==> src/rtl/chiplet_types_pkg.sv <==
// Shared types and endpoint address map for the endpoint TX driver.
package chiplet_types_pkg;

  typedef enum logic [2:0] {
    IDLE,
    LOAD,
    WDATA,
    WSTART,
    WSEND,
    DONE,
    ERR
  } tx_driver_state_e;

  typedef enum logic [1:0] {
    ERR_NONE     = 2'd0,
    ERR_RANGE    = 2'd1,
    ERR_BUS_DATA = 2'd2,
    ERR_BUS_CTRL = 2'd3
  } tx_driver_err_e;

  localparam logic [31:0] EP_TX_SEND_ADDR        = 32'h0000_1004;
  localparam logic [31:0] EP_TX_CACHE_START_ADDR = 32'h0000_2000;
  localparam logic [3:0]  STROBE_ALL             = 4'hF;

endpackage

==> src/rtl/endpoint_tx_driver_if.sv <==
// Endpoint peripheral bus port seen from the initiator (master) and responder (slave).
interface endpoint_tx_driver_if;
  // A write is requested while bus_wen=1 and completes in the first cycle where
  // bus_request_stall=0; the request is held unchanged while stalled, and
  // bus_error is meaningful only in that completing cycle.
  logic [31:0] bus_addr;
  logic        bus_wen;
  logic        bus_ren;
  logic [31:0] bus_wdata;
  logic [3:0]  bus_strobe;
  logic [31:0] bus_rdata;
  logic        bus_error;
  logic        bus_request_stall;

  modport master (
    output bus_addr, bus_wen, bus_ren, bus_wdata, bus_strobe,
    input  bus_rdata, bus_error, bus_request_stall
  );

  modport slave (
    input  bus_addr, bus_wen, bus_ren, bus_wdata, bus_strobe,
    output bus_rdata, bus_error, bus_request_stall
  );
endinterface

==> src/rtl/endpoint_tx_driver_bus_write_req.sv <==
// Presents one write request on the bus while requested and flags its completion/error.
module endpoint_tx_driver_bus_write_req
  import chiplet_types_pkg::*;
(
  input  logic        req_valid,
  input  logic [31:0] req_addr,
  input  logic [31:0] req_wdata,
  input  logic        bus_stall,
  input  logic        bus_error,
  output logic [31:0] bus_addr,
  output logic [31:0] bus_wdata,
  output logic        bus_wen,
  output logic [3:0]  bus_strobe,
  output logic        cpl,
  output logic        cpl_err
);
  // Request fields come from registered state, so they stay stable across stalls.
  assign bus_wen    = req_valid;
  assign bus_addr   = req_valid ? req_addr  : 32'h0;
  assign bus_wdata  = req_valid ? req_wdata : 32'h0;
  assign bus_strobe = req_valid ? STROBE_ALL : 4'h0;
  assign cpl        = req_valid && !bus_stall;
  assign cpl_err    = cpl && bus_error;
endmodule

==> src/rtl/endpoint_tx_driver.sv <==
// Streams a packet into the endpoint TX cache, programs the slot start address, then triggers send.
module endpoint_tx_driver
  import chiplet_types_pkg::*;
#(
  parameter int          NUM_MSGS            = 4,
  parameter int          CACHE_NUM_WORDS     = 128,
  parameter logic [31:0] TX_SEND_ADDR        = EP_TX_SEND_ADDR,
  parameter logic [31:0] TX_CACHE_START_ADDR = EP_TX_CACHE_START_ADDR
) (
  input  logic                               clk,
  input  logic                               n_rst,
  input  logic                               cmd_valid,
  output logic                               cmd_ready,
  input  logic [$clog2(NUM_MSGS)-1:0]        cmd_slot,
  input  logic [$clog2(CACHE_NUM_WORDS)-1:0] cmd_start_word,
  input  logic [$clog2(CACHE_NUM_WORDS):0]   cmd_len_words,
  input  logic                               data_valid,
  output logic                               data_ready,
  input  logic [31:0]                        data,
  endpoint_tx_driver_if.master               bus,
  output logic                               busy,
  output logic                               done,
  output logic                               err,
  output logic [1:0]                         err_code,
  output tx_driver_state_e                   dbg_state
);
  localparam int SLOT_W = $clog2(NUM_MSGS);
  localparam int WORD_W = $clog2(CACHE_NUM_WORDS);
  localparam int LEN_W  = WORD_W + 1;
  localparam int SUM_W  = LEN_W + 1;

  tx_driver_state_e   state_q, state_d;
  tx_driver_err_e     err_code_q, err_code_d;
  logic [SLOT_W-1:0]  slot_q;
  logic [WORD_W-1:0]  start_q;
  logic [LEN_W-1:0]   len_q;
  logic [WORD_W-1:0]  cnt_q;
  logic [31:0]        hold_q;

  logic               req_valid;
  logic [31:0]        req_addr;
  logic [31:0]        req_wdata;
  logic               wr_cpl;
  logic               wr_err;
  logic [SUM_W-1:0]   span;
  logic               range_bad;
  logic               last_word;
  logic [29:0]        word_idx;
  logic               rdata_unused;

  // One bit wider than the length so start+len never wraps before the compare.
  assign span      = SUM_W'(cmd_start_word) + SUM_W'(cmd_len_words);
  assign range_bad = (cmd_len_words == '0) || (span > SUM_W'(CACHE_NUM_WORDS));
  assign last_word = ({1'b0, cnt_q} == (len_q - LEN_W'(1)));
  assign word_idx  = 30'(start_q) + 30'(cnt_q);

  always_comb begin
    state_d    = state_q;
    err_code_d = err_code_q;
    cmd_ready  = 1'b0;
    data_ready = 1'b0;
    req_valid  = 1'b0;
    req_addr   = 32'h0;
    req_wdata  = 32'h0;
    done       = 1'b0;
    err        = 1'b0;
    case (state_q)
      IDLE: begin
        cmd_ready = 1'b1;
        if (cmd_valid) begin
          err_code_d = range_bad ? ERR_RANGE : ERR_NONE;
          state_d    = range_bad ? ERR : LOAD;
        end
      end
      LOAD: begin
        data_ready = 1'b1;
        if (data_valid) state_d = WDATA;
      end
      WDATA: begin
        req_valid = 1'b1;
        req_addr  = TX_CACHE_START_ADDR + {word_idx, 2'b00};
        req_wdata = hold_q;
        if (wr_cpl) begin
          if (wr_err) begin
            state_d    = ERR;
            err_code_d = ERR_BUS_DATA;
          end else begin
            state_d = last_word ? WSTART : LOAD;
          end
        end
      end
      WSTART: begin
        req_valid = 1'b1;
        req_addr  = 32'({slot_q, 2'b00});
        req_wdata = 32'({start_q, 2'b00});
        if (wr_cpl) begin
          state_d = wr_err ? ERR : WSEND;
          if (wr_err) err_code_d = ERR_BUS_CTRL;
        end
      end
      WSEND: begin
        req_valid = 1'b1;
        req_addr  = TX_SEND_ADDR;
        req_wdata = 32'(slot_q);
        if (wr_cpl) begin
          state_d = wr_err ? ERR : DONE;
          if (wr_err) err_code_d = ERR_BUS_CTRL;
        end
      end
      DONE: begin
        done    = 1'b1;
        state_d = IDLE;
      end
      ERR: begin
        err     = 1'b1;
        state_d = IDLE;
      end
      default: state_d = IDLE;
    endcase
  end

  always_ff @(posedge clk or negedge n_rst) begin
    if (!n_rst) begin
      state_q    <= IDLE;
      err_code_q <= ERR_NONE;
      slot_q     <= '0;
      start_q    <= '0;
      len_q      <= '0;
      cnt_q      <= '0;
      hold_q     <= '0;
    end else begin
      state_q    <= state_d;
      err_code_q <= err_code_d;
      if (state_q == IDLE && cmd_valid) begin
        slot_q  <= cmd_slot;
        start_q <= cmd_start_word;
        len_q   <= cmd_len_words;
        cnt_q   <= '0;
      end
      if (state_q == LOAD && data_valid) hold_q <= data;
      if (state_q == WDATA && wr_cpl && !wr_err) cnt_q <= cnt_q + WORD_W'(1);
    end
  end

  endpoint_tx_driver_bus_write_req u_write_req (
    .req_valid  (req_valid),
    .req_addr   (req_addr),
    .req_wdata  (req_wdata),
    .bus_stall  (bus.bus_request_stall),
    .bus_error  (bus.bus_error),
    .bus_addr   (bus.bus_addr),
    .bus_wdata  (bus.bus_wdata),
    .bus_wen    (bus.bus_wen),
    .bus_strobe (bus.bus_strobe),
    .cpl        (wr_cpl),
    .cpl_err    (wr_err)
  );

  assign bus.bus_ren  = 1'b0;
  assign rdata_unused = ^bus.bus_rdata;
  assign busy         = (state_q != IDLE);
  assign err_code     = err_code_q;
  assign dbg_state    = state_q;
endmodule
==> src/flat_wrapper.sv <==
// flat-port wrapper written by rule: the top's interface ports become plain ports
module endpoint_tx_driver_flat import chiplet_types_pkg::*;
#(
  parameter int          NUM_MSGS            = 4,
  parameter int          CACHE_NUM_WORDS     = 128,
  parameter logic [31:0] TX_SEND_ADDR        = EP_TX_SEND_ADDR,
  parameter logic [31:0] TX_CACHE_START_ADDR = EP_TX_CACHE_START_ADDR
)
  (clk, n_rst, cmd_valid, cmd_ready, cmd_slot, cmd_start_word, cmd_len_words, data_valid, data_ready, data, busy, done, err, err_code, dbg_state, bus_bus_addr, bus_bus_wen, bus_bus_ren, bus_bus_wdata, bus_bus_strobe, bus_bus_rdata, bus_bus_error, bus_bus_request_stall);
  endpoint_tx_driver_if bus_i ();
  input  logic clk;
  input  logic n_rst;
  input  logic cmd_valid;
  output logic cmd_ready;
  input  logic [$clog2(NUM_MSGS)-1:0] cmd_slot;
  input  logic [$clog2(CACHE_NUM_WORDS)-1:0] cmd_start_word;
  input  logic [$clog2(CACHE_NUM_WORDS):0] cmd_len_words;
  input  logic data_valid;
  output logic data_ready;
  input  logic [31:0] data;
  output logic busy;
  output logic done;
  output logic err;
  output logic [1:0] err_code;
  output tx_driver_state_e dbg_state;
  output wire logic [$bits(bus_i.bus_addr)-1:0] bus_bus_addr;
  output wire logic [$bits(bus_i.bus_wen)-1:0] bus_bus_wen;
  output wire logic [$bits(bus_i.bus_ren)-1:0] bus_bus_ren;
  output wire logic [$bits(bus_i.bus_wdata)-1:0] bus_bus_wdata;
  output wire logic [$bits(bus_i.bus_strobe)-1:0] bus_bus_strobe;
  input wire logic [$bits(bus_i.bus_rdata)-1:0] bus_bus_rdata;
  input wire logic [$bits(bus_i.bus_error)-1:0] bus_bus_error;
  input wire logic [$bits(bus_i.bus_request_stall)-1:0] bus_bus_request_stall;
  assign bus_bus_addr = bus_i.bus_addr;
  assign bus_bus_wen = bus_i.bus_wen;
  assign bus_bus_ren = bus_i.bus_ren;
  assign bus_bus_wdata = bus_i.bus_wdata;
  assign bus_bus_strobe = bus_i.bus_strobe;
  assign bus_i.bus_rdata = bus_bus_rdata;
  assign bus_i.bus_error = bus_bus_error;
  assign bus_i.bus_request_stall = bus_bus_request_stall;
  endpoint_tx_driver #(.NUM_MSGS(NUM_MSGS), .CACHE_NUM_WORDS(CACHE_NUM_WORDS), .TX_SEND_ADDR(TX_SEND_ADDR), .TX_CACHE_START_ADDR(TX_CACHE_START_ADDR)) u_core (.clk(clk), .n_rst(n_rst), .cmd_valid(cmd_valid), .cmd_ready(cmd_ready), .cmd_slot(cmd_slot), .cmd_start_word(cmd_start_word), .cmd_len_words(cmd_len_words), .data_valid(data_valid), .data_ready(data_ready), .data(data), .bus(bus_i), .busy(busy), .done(done), .err(err), .err_code(err_code), .dbg_state(dbg_state));
endmodule
==> config.mk <==
export PLATFORM = asap7
export DESIGN_NAME = endpoint_tx_driver_flat
export DESIGN_NICKNAME = d
export VERILOG_FILES = /design/src/rtl/chiplet_types_pkg.sv /design/src/rtl/endpoint_tx_driver_if.sv /design/src/rtl/endpoint_tx_driver_bus_write_req.sv /design/src/rtl/endpoint_tx_driver.sv /design/src/flat_wrapper.sv
export SDC_FILE = /design/constraint.sdc
export NUM_CORES = 1
export LEC_CHECK = 0
export BUFFER_PORTS_ARGS = -buffer_cell BUFx2_ASAP7_75t_R
export CORE_UTILIZATION = 30
export CORNER = BC
export CTS_CLUSTER_SIZE = 14
export DETAILED_ROUTE_END_ITERATION = 16
export GPL_TIMING_DRIVEN = 0
export PLACE_DENSITY = 0.62
export SKIP_CTS_REPAIR_TIMING = 1
export SLEW_MARGIN = 20
export SYNTH_ARGS = -nofsm -noshare
export SYNTH_HDL_FRONTEND = slang
export SYNTH_SLANG_ARGS = --single-unit
==> constraint.sdc <==
# times in ps, capacitances in fF
create_clock -name clk -period 520 [get_ports clk]
set_input_delay 26 -clock clk [delete_from_list [all_inputs] [get_ports clk]]
set_output_delay 26 -clock clk [all_outputs]
set_load 0.5 [all_outputs]
==> results.cfg, run 1 <==
[clock_network]
cts_tree = built
cts.path.max_buffers = 2
clk_latency_ps = 46
clk_transition_reported_paths_ps = 15
cts.sinks = 61
cts_root_buf = BUFx4
htreeDepth = 3
cts_inserted_buffers = 9

[logic_synthesis]
synth_cell_types = 39
synth-simple-area-share = 0.224
synth_xor_area_frac = 0.0604
ys_seq_elements = 61
synth_compound_area_frac = 0.193
synthAdderAreaFrac = 0.0339
syn_inst = 436
synth_comb_area_leader = simple AND/OR/NAND/NOR gates
synthArstFlopShare = 1.00
synth-main-ff-cell = DFFASRHQNx1
netlist_area_um2 = 58.9
ys_seq_area_frac = 0.392
yosysWarnings = 1
avgSynthCellArea_um2 = 0.135

[critical_path]
path_class = register to output port
required_ps = 494
worstPathArrival_ps = 311
crit_fanout = 8
startpoint_type = register
cp-end-kind = output port
crit_family = adder cells
critPathMostFrequentCell = FAx1
crit_slowest_cell = DFFASRHQNx1
crit_path_max_incr_delay_ps = 39
critPathBufInv = 3
cp_cell_sequence = BUFx2 -> OR2x2 -> FAx1 -> FAx1 -> INVx1 -> FAx1 -> MAJx2 -> MAJx2 -> XNOR2x2 -> AND2x2 -> BUFx2

[grt]
grt-ovfl-total = 0
grt_max_degree = 62
grt_pass1_wl_um = 2210
grt_usage = 0.0671
grt_pass1_vias = 4290

[layout]
final_cell_mix = BUFx2, NOR2x1, AO21x1, DFFASRHQNx1, TIEHIx1
n_antenna_cell = 0
nFillCells = 988
syn_to_final_growth_pct = 33.9
drive_above_1_share = 0.438
final_area_um2 = 78.9
final_common_cell = BUFx2
final_util = 0.410
nets = 778

[drt]
drt-vias-per-instance = 6.05
drc = 0
num_vias = 4794
wl_per_cell_um = 1.83
wl_m3_um = 665
wl_m4_um = 148
antenna_left = 0
totalWireLength_um = 1450
dr.pass1.iters = 4
wl_m2_um = 573
drtIter0Drc = 85

[timing]
finalSetupViolCount = 0
rsz0062_at_grt = false
drv_slew = 0
fin_crit_ps = 337
fin_crit_sh = 0.649
tns_ps = 0
whs_ps = 2.90
worstMarginPinSlew_ps = 215
max_freq_mhz = 2960
fin_skew_ps = 2.60
hold_viol_final = 0
max-slew-margin-rel = 0.329

[placement]
place_congestion = 0.566
placed_area_um2 = 73.4
io_buffers = 108
hpwl_um = 1120

[floorplan]
rows = 51
die_w_um = 16.0
die_area_um2 = 257
initial_core_util = 0.306
io-pin-count = 167
die_y_um = 16.0
core_area_um2 = 193

[status]
status = complete, no violations

[pwr]
power.total_mw = 1.16
powerDensity_nw_per_um2 = 14700
vdd_drop_max_mv = 2.78
leakagePower_nw = 41.0

[hold_path]
min_path_type = input pin to register

[job]
maxCapViolCount = 0
routing by layer:
metal / vias to the layer above / share of wire / GRT usage
M7: - / 0 / 0
M6: 0 / 0 / 0
M5: 2 / 0.046 / 0.0259
M4: 73 / 0.10 / 0.0209
M3: 326 / 0.46 / 0.124
M2: 2573 / 0.39 / 0.159
M1: 1820 / - / -
worst paths after layout:
path / slack (ps) / endpoint / cells after the start / from
setup / recovery: 183 / bus_bus_addr[8] / 11 / u_core.cnt_q[0]$_DFFE_PN0P_
max in group asynchronous: 459 / u_core.len_q[1]$_DFFE_PN0P_ / 1 / n_rst
min in group asynchronous: 19 / u_core.dbg_state[0]$_DFFE_PN0P_ / 1 / n_rst
setup reg to reg: 291 / u_core.start_q[4]$_DFFE_PN0P_ / 8 / u_core.dbg_state[0]$_DFFE_PN0P_
hold reg to reg: 47 / u_core.err_code[1]$_DFFE_PN0P_ / 2 / u_core.err_code[1]$_DFFE_PN0P_
hold / removal: 3 / u_core.len_q[4]$_DFFE_PN0P_ / 2 / cmd_len_words[4]
cells in the mapped netlist, types with 9 or more instances:
cell type | count | area [um2]
AND3x1 | 14 | 1.22
BUFx2 | 50 | 3.65
MAJx2 | 9 | 1.18
OR2x2 | 10 | 0.875
INVx1 | 25 | 1.09
XNOR2x2 | 11 | 1.76
AND2x2 | 14 | 1.22
AO21x1 | 69 | 6.04
NOR2x1 | 83 | 7.26
DFFASRHQNx1 | 61 | 23.1
OAI22x1 | 10 | 1.46
XOR2x2 | 9 | 1.44
flip-flops by register name, summed over array words and instances (netlist names):
name,flops
u_core.slot_q,2
u_core.dbg_state,3
u_core.err_code,2
u_core.hold_q,32
u_core.cnt_q,7
u_core.start_q,7
u_core.len_q,8
worst reg2reg max path: stages, from the launching register on:
cell and delay (ps):
DFFASRHQNx1 51, BUFx2 30, AND3x1 18, BUFx3 15, AND2x2 18, BUFx3 22, BUFx2 35, NOR2x1 14
AO21x1 13
metrics by stage:
step | setup WS [ps] | instances
final | 183 | 793
after global routing | 168 | 793
after CTS | 179 | 743
after detailed placement | 233 | 728
after global placement | 234 | 728
after floorplan | 259 | 518
report_power, final:
group          switching (mW)  leakage [nW]  total [mW]  internal (mW)
logic                   0.272          32.4       0.613          0.341
clock network          0.0658          1.56       0.152         0.0862
registers              0.0927          7.02       0.391          0.299
layout make-up:
class / count / area [um2] / share of cell area
multi-input combinational: 289 / 30.1 / 0.382
sequential: 61 / 23.1 / 0.293
timing repair buffer: 158 / 11.5 / 0.146
buffer: 56 / 4.29 / 0.0543
tie: 84 / 3.67 / 0.0466
tap: 102 / 2.97 / 0.0377
clock buffer: 13 / 1.74 / 0.0220
inverter: 28 / 1.33 / 0.0168
clock inverter: 2 / 0.160 / 0.00203
cells by family after synthesis:
group                    count (synthesis)
AND/OR/NAND/NOR                        147
other                                    2
XOR/XNOR                                22
buffers and inverters                   84
adder cells (fa/ha/maj)                 13
flip-flops                              61
AO/OA/AOI/OAI                          107
No activity file was read; power rests on OpenSTA's default activity.
==> run 2, diff against run 1 <==
==> constraint.sdc (replaced) <==
# times in ps, capacitances in fF
create_clock -name clk -period 346 [get_ports clk]
set_input_delay 17.3 -clock clk [delete_from_list [all_inputs] [get_ports clk]]
set_output_delay 17.3 -clock clk [all_outputs]
set_load 0.5 [all_outputs]
==> results.cfg, run 2 (same netlist as run 1, synthesis figures left out) <==
[placement]
placed_area_um2 = 73.4
hpwl_um = 1120
io_buffers = 108
place_congestion = 0.566

[timing]
tns_ps = 0
hold_viol_final = 0
fin_skew_ps = 2.58
drv_slew = 0
max_freq_mhz = 3040
finalSetupViolCount = 0
max-slew-margin-rel = 0.331
worstMarginPinSlew_ps = 214
fin_crit_sh = 0.950
fin_crit_ps = 329
rsz0062_at_grt = false

[layout]
final_common_cell = BUFx2
nFillCells = 989
syn_to_final_growth_pct = 39.3
n_antenna_cell = 0
drive_above_1_share = 0.472
nets = 822
largest_reg_flops = 32
largestRegisters = u_core.hold_q: 32 flops, u_core.len_q: 8 flops
final_area_um2 = 82.1
regMostFlops = u_core.hold_q
final_cell_mix = BUFx2, NOR2x1, AO21x1, DFFASRHQNx1, TIEHIx1

[drt]
num_vias = 4976
drtIter0Drc = 79
dr.pass1.iters = 4
totalWireLength_um = 1490
drc = 0
drt-vias-per-instance = 5.95
wl_per_cell_um = 1.78
antenna_left = 0

[grt]
m3_usage = 0.124
grt_pass1_wl_um = 2210
busiest_layer = M2
grt_usage = 0.0671
gr-usage-m2 = 0.159
grt_max_degree = 62
grt_pass1_vias = 4290
grtUsagem4 = 0.0209
grt-ovfl-total = 0

[floorplan]
die_w_um = 16.0
die_y_um = 16.0
die_area_um2 = 257
io-pin-count = 167
initial_core_util = 0.306
core_area_um2 = 193
rows = 51

[pwr]
vdd_drop_max_mv = 4.17
powerDensity_nw_per_um2 = 21300
leakagePower_nw = 42.9

[clock_network]
cts.sinks = 61
cts_tree = built
htreeDepth = 3
clk_latency_ps = 46
cts_inserted_buffers = 9
cts_root_buf = BUFx4
cts.path.max_buffers = 2
clk_transition_reported_paths_ps = 15

[hold_path]
holdPathStages = 3
min_path_type = input pin to register
hp-start = cmd_start_word[4]
min_to = u_core.start_q[4]$_DFFE_PN0P_

[status]
status = complete, no violations

[critical_path]
cp-end-kind = output port
worstPathArrival_ps = 311
r2r_cells = 8
path_class = register to output port
startpoint_type = register
r2r_end = u_core.start_q[4]$_DFFE_PN0P_
r2r_start = u_core.dbg_state[0]$_DFFE_PN0P_
crit_fanout = 8
required_ps = 329
r2r_slack_ps = 117

[job]
maxCapViolCount = 0
-- run 2: changes by cell type in the layout (fill, tap and decap cells not counted), sizes merged --
cell	previous run	this run
BUF	227	271
-- run 2: through the flow --
step / hold slack (ps) / total power, mW / util / setup slack (ps) / cells
6_report: 3.59 / 1.75 / 0.426 / 17.4 / 837
5_1_grt: 0.856 / 1.82 / 0.426 / 3.14 / 837
4_1_cts: -19.7 / 1.73 / 0.391 / 14.1 / 743
3_5_place_dp: 32.3 / 1.50 / 0.381 / 67.4 / 728
3_3_place_gp: 32.3 / 1.49 / 0.381 / 68.6 / 728
2_1_floorplan: 0.397 / 1.30 / - / 93.3 / 518
-- run 2: power breakdown --
group / internal, mW / switching, mW
registers: 0.449 / 0.140
clock network: 0.129 / 0.0992
logic: 0.521 / 0.413
-- run 2: per-layer routing --
layer	vias up	wire length [um]
M5	0	69
M3	321	691
M6	0	0
M2	2679	582
M1	1907	-
M4	69	146
M7	-	0
-- run 2: cell type report --
cell class | instances | area, um2 | share of cell area
inverter | 28 | 1.33 | 0.0162
tap | 102 | 2.97 | 0.0362
clock inverter | 2 | 0.160 | 0.00195
clock buffer | 13 | 1.74 | 0.0211
buffer | 56 | 4.29 | 0.0522
timing repair buffer | 202 | 14.7 | 0.179
tie | 84 | 3.67 | 0.0447
sequential | 61 | 23.1 | 0.282
multi-input combinational | 289 | 30.1 | 0.367
-- run 2: how the worst max path moves through the flow --
stage	start	to	slack (ps)	cells past startpoint
6_report	u_core.cnt_q[0]$_DFFE_PN0P_	bus_bus_addr[8]	17	11
5_1_grt	u_core.cnt_q[0]$_DFFE_PN0P_	bus_bus_addr[8]	3	11
4_1_cts	u_core.cnt_q[0]$_DFFE_PN0P_	bus_bus_addr[8]	14	11
3_5_place_dp	u_core.cnt_q[0]$_DFFE_PN0P_	bus_bus_addr[8]	67	11
3_3_place_gp	u_core.cnt_q[0]$_DFFE_PN0P_	bus_bus_addr[8]	69	11
2_1_floorplan	u_core.cnt_q[0]$_DFFE_PN0P_	bus_bus_addr[8]	93	10
-- run 2: worst max-delay path: stages (launching register included) --
cell and delay, ps:
DFFASRHQNx1 39, BUFx2 24, OR2x2 22, FAx1 21, FAx1 26, INVx1 15
FAx1 22, MAJx2 26, MAJx2 20, XNOR2x2 20, AND2x2 15, BUFx2 13
==> run 3, diff against run 2 <==
--- a/config.mk
+++ b/config.mk
@@ -6,14 +6,17 @@
 export NUM_CORES = 1
 export LEC_CHECK = 0
 export BUFFER_PORTS_ARGS = -buffer_cell BUFx2_ASAP7_75t_R
+export CORE_ASPECT_RATIO = 0.8
 export CORE_UTILIZATION = 30
 export CORNER = BC
 export CTS_CLUSTER_SIZE = 14
 export DETAILED_ROUTE_END_ITERATION = 16
 export GPL_TIMING_DRIVEN = 0
-export PLACE_DENSITY = 0.62
+export PLACE_DENSITY = 0.61
 export SKIP_CTS_REPAIR_TIMING = 1
 export SLEW_MARGIN = 20
 export SYNTH_ARGS = -nofsm -noshare
 export SYNTH_HDL_FRONTEND = slang
+export SYNTH_HIERARCHICAL = 1
+export SYNTH_MINIMUM_KEEP_SIZE = 0
 export SYNTH_SLANG_ARGS = --single-unit
==> constraint.sdc (replaced) <==
# times in ps, capacitances in fF
create_clock -name clk -period 354 [get_ports clk]
set_input_delay 17.7 -clock clk [delete_from_list [all_inputs] [get_ports clk]]
set_output_delay 17.7 -clock clk [all_outputs]
set_load 0.5 [all_outputs]
==> results.cfg, run 3 <==
[critical_path]
worstPathArrival_ps = 354
cp-startpoint = u_core/cnt_q[0]$_DFFE_PN0P_
critPathMostFrequentCell = FAx1
cp_cell_sequence = BUFx6f -> OR2x2 -> FAx1 -> INVx1 -> FAx1 -> INVx1 -> FAx1 -> FAx1 -> FAx1 -> XNOR2x2 -> XNOR2x2 -> AND2x2 -> AND2x4 -> BUFx6f
crit_cells = 14
crit_family = adder cells
cp-endpoint = bus_bus_addr[8]
r2r_slack_ps = 28
r2r_start = u_core/dbg_state[1]$_DFFE_PN0P_
crit_fanout = 6
r2r_cells = 12
required_ps = 336
cp-end-kind = output port
path_class = register to output port
r2r_end = u_core/cnt_q[6]$_DFFE_PN0P_
crit_path_max_incr_delay_ps = 43
startpoint_type = register
crit_slowest_cell = DFFASRHQNx1
critPathBufInv = 4

[drt]
drt-vias-per-instance = 6.03
totalWireLength_um = 1600
wl_m2_um = 735
wl_per_cell_um = 1.86
drc = 0
antenna_left = 0
dr.pass1.iters = 3
wl_m3_um = 668
num_vias = 5194
drtIter0Drc = 102
wl_m4_um = 156

[logic_synthesis]
synth_cell_types = 39
syn_inst = 468
yosysTopAreaCell = DFFASRHQNx1
synthArstFlopShare = 1.00
avgSynthCellArea_um2 = 0.138
yosys-top-cells-count = NOR2x1, DFFASRHQNx1, AO21x1
synth.most_common_cell = NOR2x1
synth-main-ff-cell = DFFASRHQNx1
ys_seq_area_frac = 0.359
synth_area_leaders = DFFASRHQNx1, NOR2x1, AND2x4
yosys.area.top_type_share = 0.359
ys_seq_elements = 61
netlist_area_um2 = 64.4
yosysWarnings = 34

[clock_network]
cts_inserted_buffers = 9
cts_tree = built
htreeDepth = 3
clk_transition_reported_paths_ps = 14
clk_latency_ps = 46
cts.path.max_buffers = 2
cts.sinks = 61
cts_root_buf = BUFx4

[pwr]
power_frac_seq = 0.280
clockPowerShare = 0.105
powerDensity_nw_per_um2 = 23100
p_switching_mw = 0.780
power_frac_comb = 0.615
vdd_drop_max_mv = 10.3
power_switching_share = 0.386
power.internal_mw = 1.24
leakagePower_nw = 49.7

[placement]
placed_area_um2 = 78.6
io_buffers = 108
hpwl_um = 1220
place_congestion = 0.544
dp_slack_ps = 22.9

[timing]
drv_slew = 0
fin_skew_ps = 3.21
tns_ps = -17.6
rsz0062_at_grt = true
fin_crit_ps = 372
worstMarginPinSlew_ps = 214
max_freq_mhz = 2690
max-slew-margin-rel = 0.330
finalSetupViolCount = 1
hold_viol_final = 0
whs_ps = 2.06
fin_crit_sh = 1.05
post-route-worst-setup-slack_ps = -17.6

[floorplan]
die_y_um = 15.1
initial_core_util = 0.305
die_w_um = 18.4
rows = 48
die_area_um2 = 278
core_area_um2 = 211
io-pin-count = 167

[grt]
grt_max_degree = 62
grt_pass1_vias = 4367
grt-ovfl-total = 0
grt_usage = 0.0681
grt_pass1_wl_um = 2380

[hold_path]
min_path_type = input pin to register
hp-start = cmd_start_word[6]

[layout]
drive_above_1_share = 0.498
n_antenna_cell = 0
final_cell_mix = BUFx2, NOR2x1, DFFASRHQNx1, TIEHIx1, AO21x1
final_area_um2 = 87.4
largestRegisters = u_core/hold_q: 32 flops, u_core/len_q: 8 flops
nets = 854
syn_to_final_growth_pct = 35.8
largest_reg_flops = 32
regMostFlops = u_core/hold_q
final_common_cell = BUFx2

[job]
maxCapViolCount = 0

[status]
failed_checks = setup timing
status = finished with violations
-- run 3: cell types whose count changed in the layout (fill, tap and decap cells not counted), sizes merged, moves of 5 or more --
| cell | before | now |
|---|---|---|
| AO21 | 69 | 60 |
| NOR2 | 83 | 77 |
| XNOR2 | 13 | 8 |
| AND2 | 14 | 83 |
| AOI21 | 2 | 7 |
| MAJ | 9 | 3 |
| BUF | 271 | 254 |
-- run 3: power groups by stage --
stage	clock network (mW)	logic, mW	registers (mW)
after global routing	0.225	1.31	0.576
after detailed placement	0	1.21	0.574
after global placement	0	1.20	0.574
final	0.213	1.24	0.566
after floorplan	0	1.01	0.556
after CTS	0.217	1.21	0.568
-- run 3: worst register-to-register path, delay by kind of cell (launching register included) --
| kind | cells | stage delay, ps |
|---|---|---|
| DFF | 1 | 43 |
| and+or+nand+nor | 7 | 175 |
| buffers and inverters | 4 | 86 |
| AOI/OAI and AO/OA | 1 | 6 |
-- run 3: cell families after synthesis --
kind of cell | share of synthesized area
compound gates | 0.178
xor+xnor | 0.0349
fa+ha+maj | 0.0251
buf+inv | 0.0824
flops | 0.359
other cells | 0.00136
simple gates | 0.319
-- run 3: stage by stage --
stage               total power, mW  std cells   util
floorplan                      1.56        550      -
global placement               1.78        754  0.372
detailed placement             1.78        754  0.372
CTS                            1.99        769  0.381
global route                   2.11        861  0.414
finish                         2.02        861  0.414
-- run 3: area by class of cell --
class,instances,area (um2)
Fill cell,1143,124
Multi-Input combinational cell,338,35.9
Sequential cell,61,23.1
Timing Repair Buffer,200,14.8
Buffer,39,4.07
Tie cell,84,3.67
Tap cell,96,2.80
Clock buffer,15,1.78
Inverter,28,1.31
-- run 3: worst min-delay path by stage --
| stage | endpoint | depth (start not counted) |
|---|---|---|
| 6_report | u_core/start_q[6]$_DFFE_PN0P_ | 3 |
| 5_1_grt | u_core/start_q[6]$_DFFE_PN0P_ | 3 |
| 4_1_cts | u_core/hold_q[29]$_DFFE_PN0P_ | 2 |
| 3_5_place_dp | u_core/hold_q[15]$_DFFE_PN0P_ | 2 |
| 3_3_place_gp | u_core/hold_q[24]$_DFFE_PN0P_ | 2 |
| 2_1_floorplan | u_core/cnt_q[0]$_DFFE_PN0P_ | 0 |
-- run 3: layer usage --
| metal | track usage | vias up | share of wire |
|---|---|---|---|
| M1 | - | 2014 | - |
| M2 | 0.179 | 2813 | 0.46 |
| M3 | 0.109 | 310 | 0.42 |
| M4 | 0.0290 | 57 | 0.098 |
| M5 | 0.0191 | 0 | 0.024 |
| M6 | 0 | 0 | 0 |
| M7 | 0 | - | 0 |
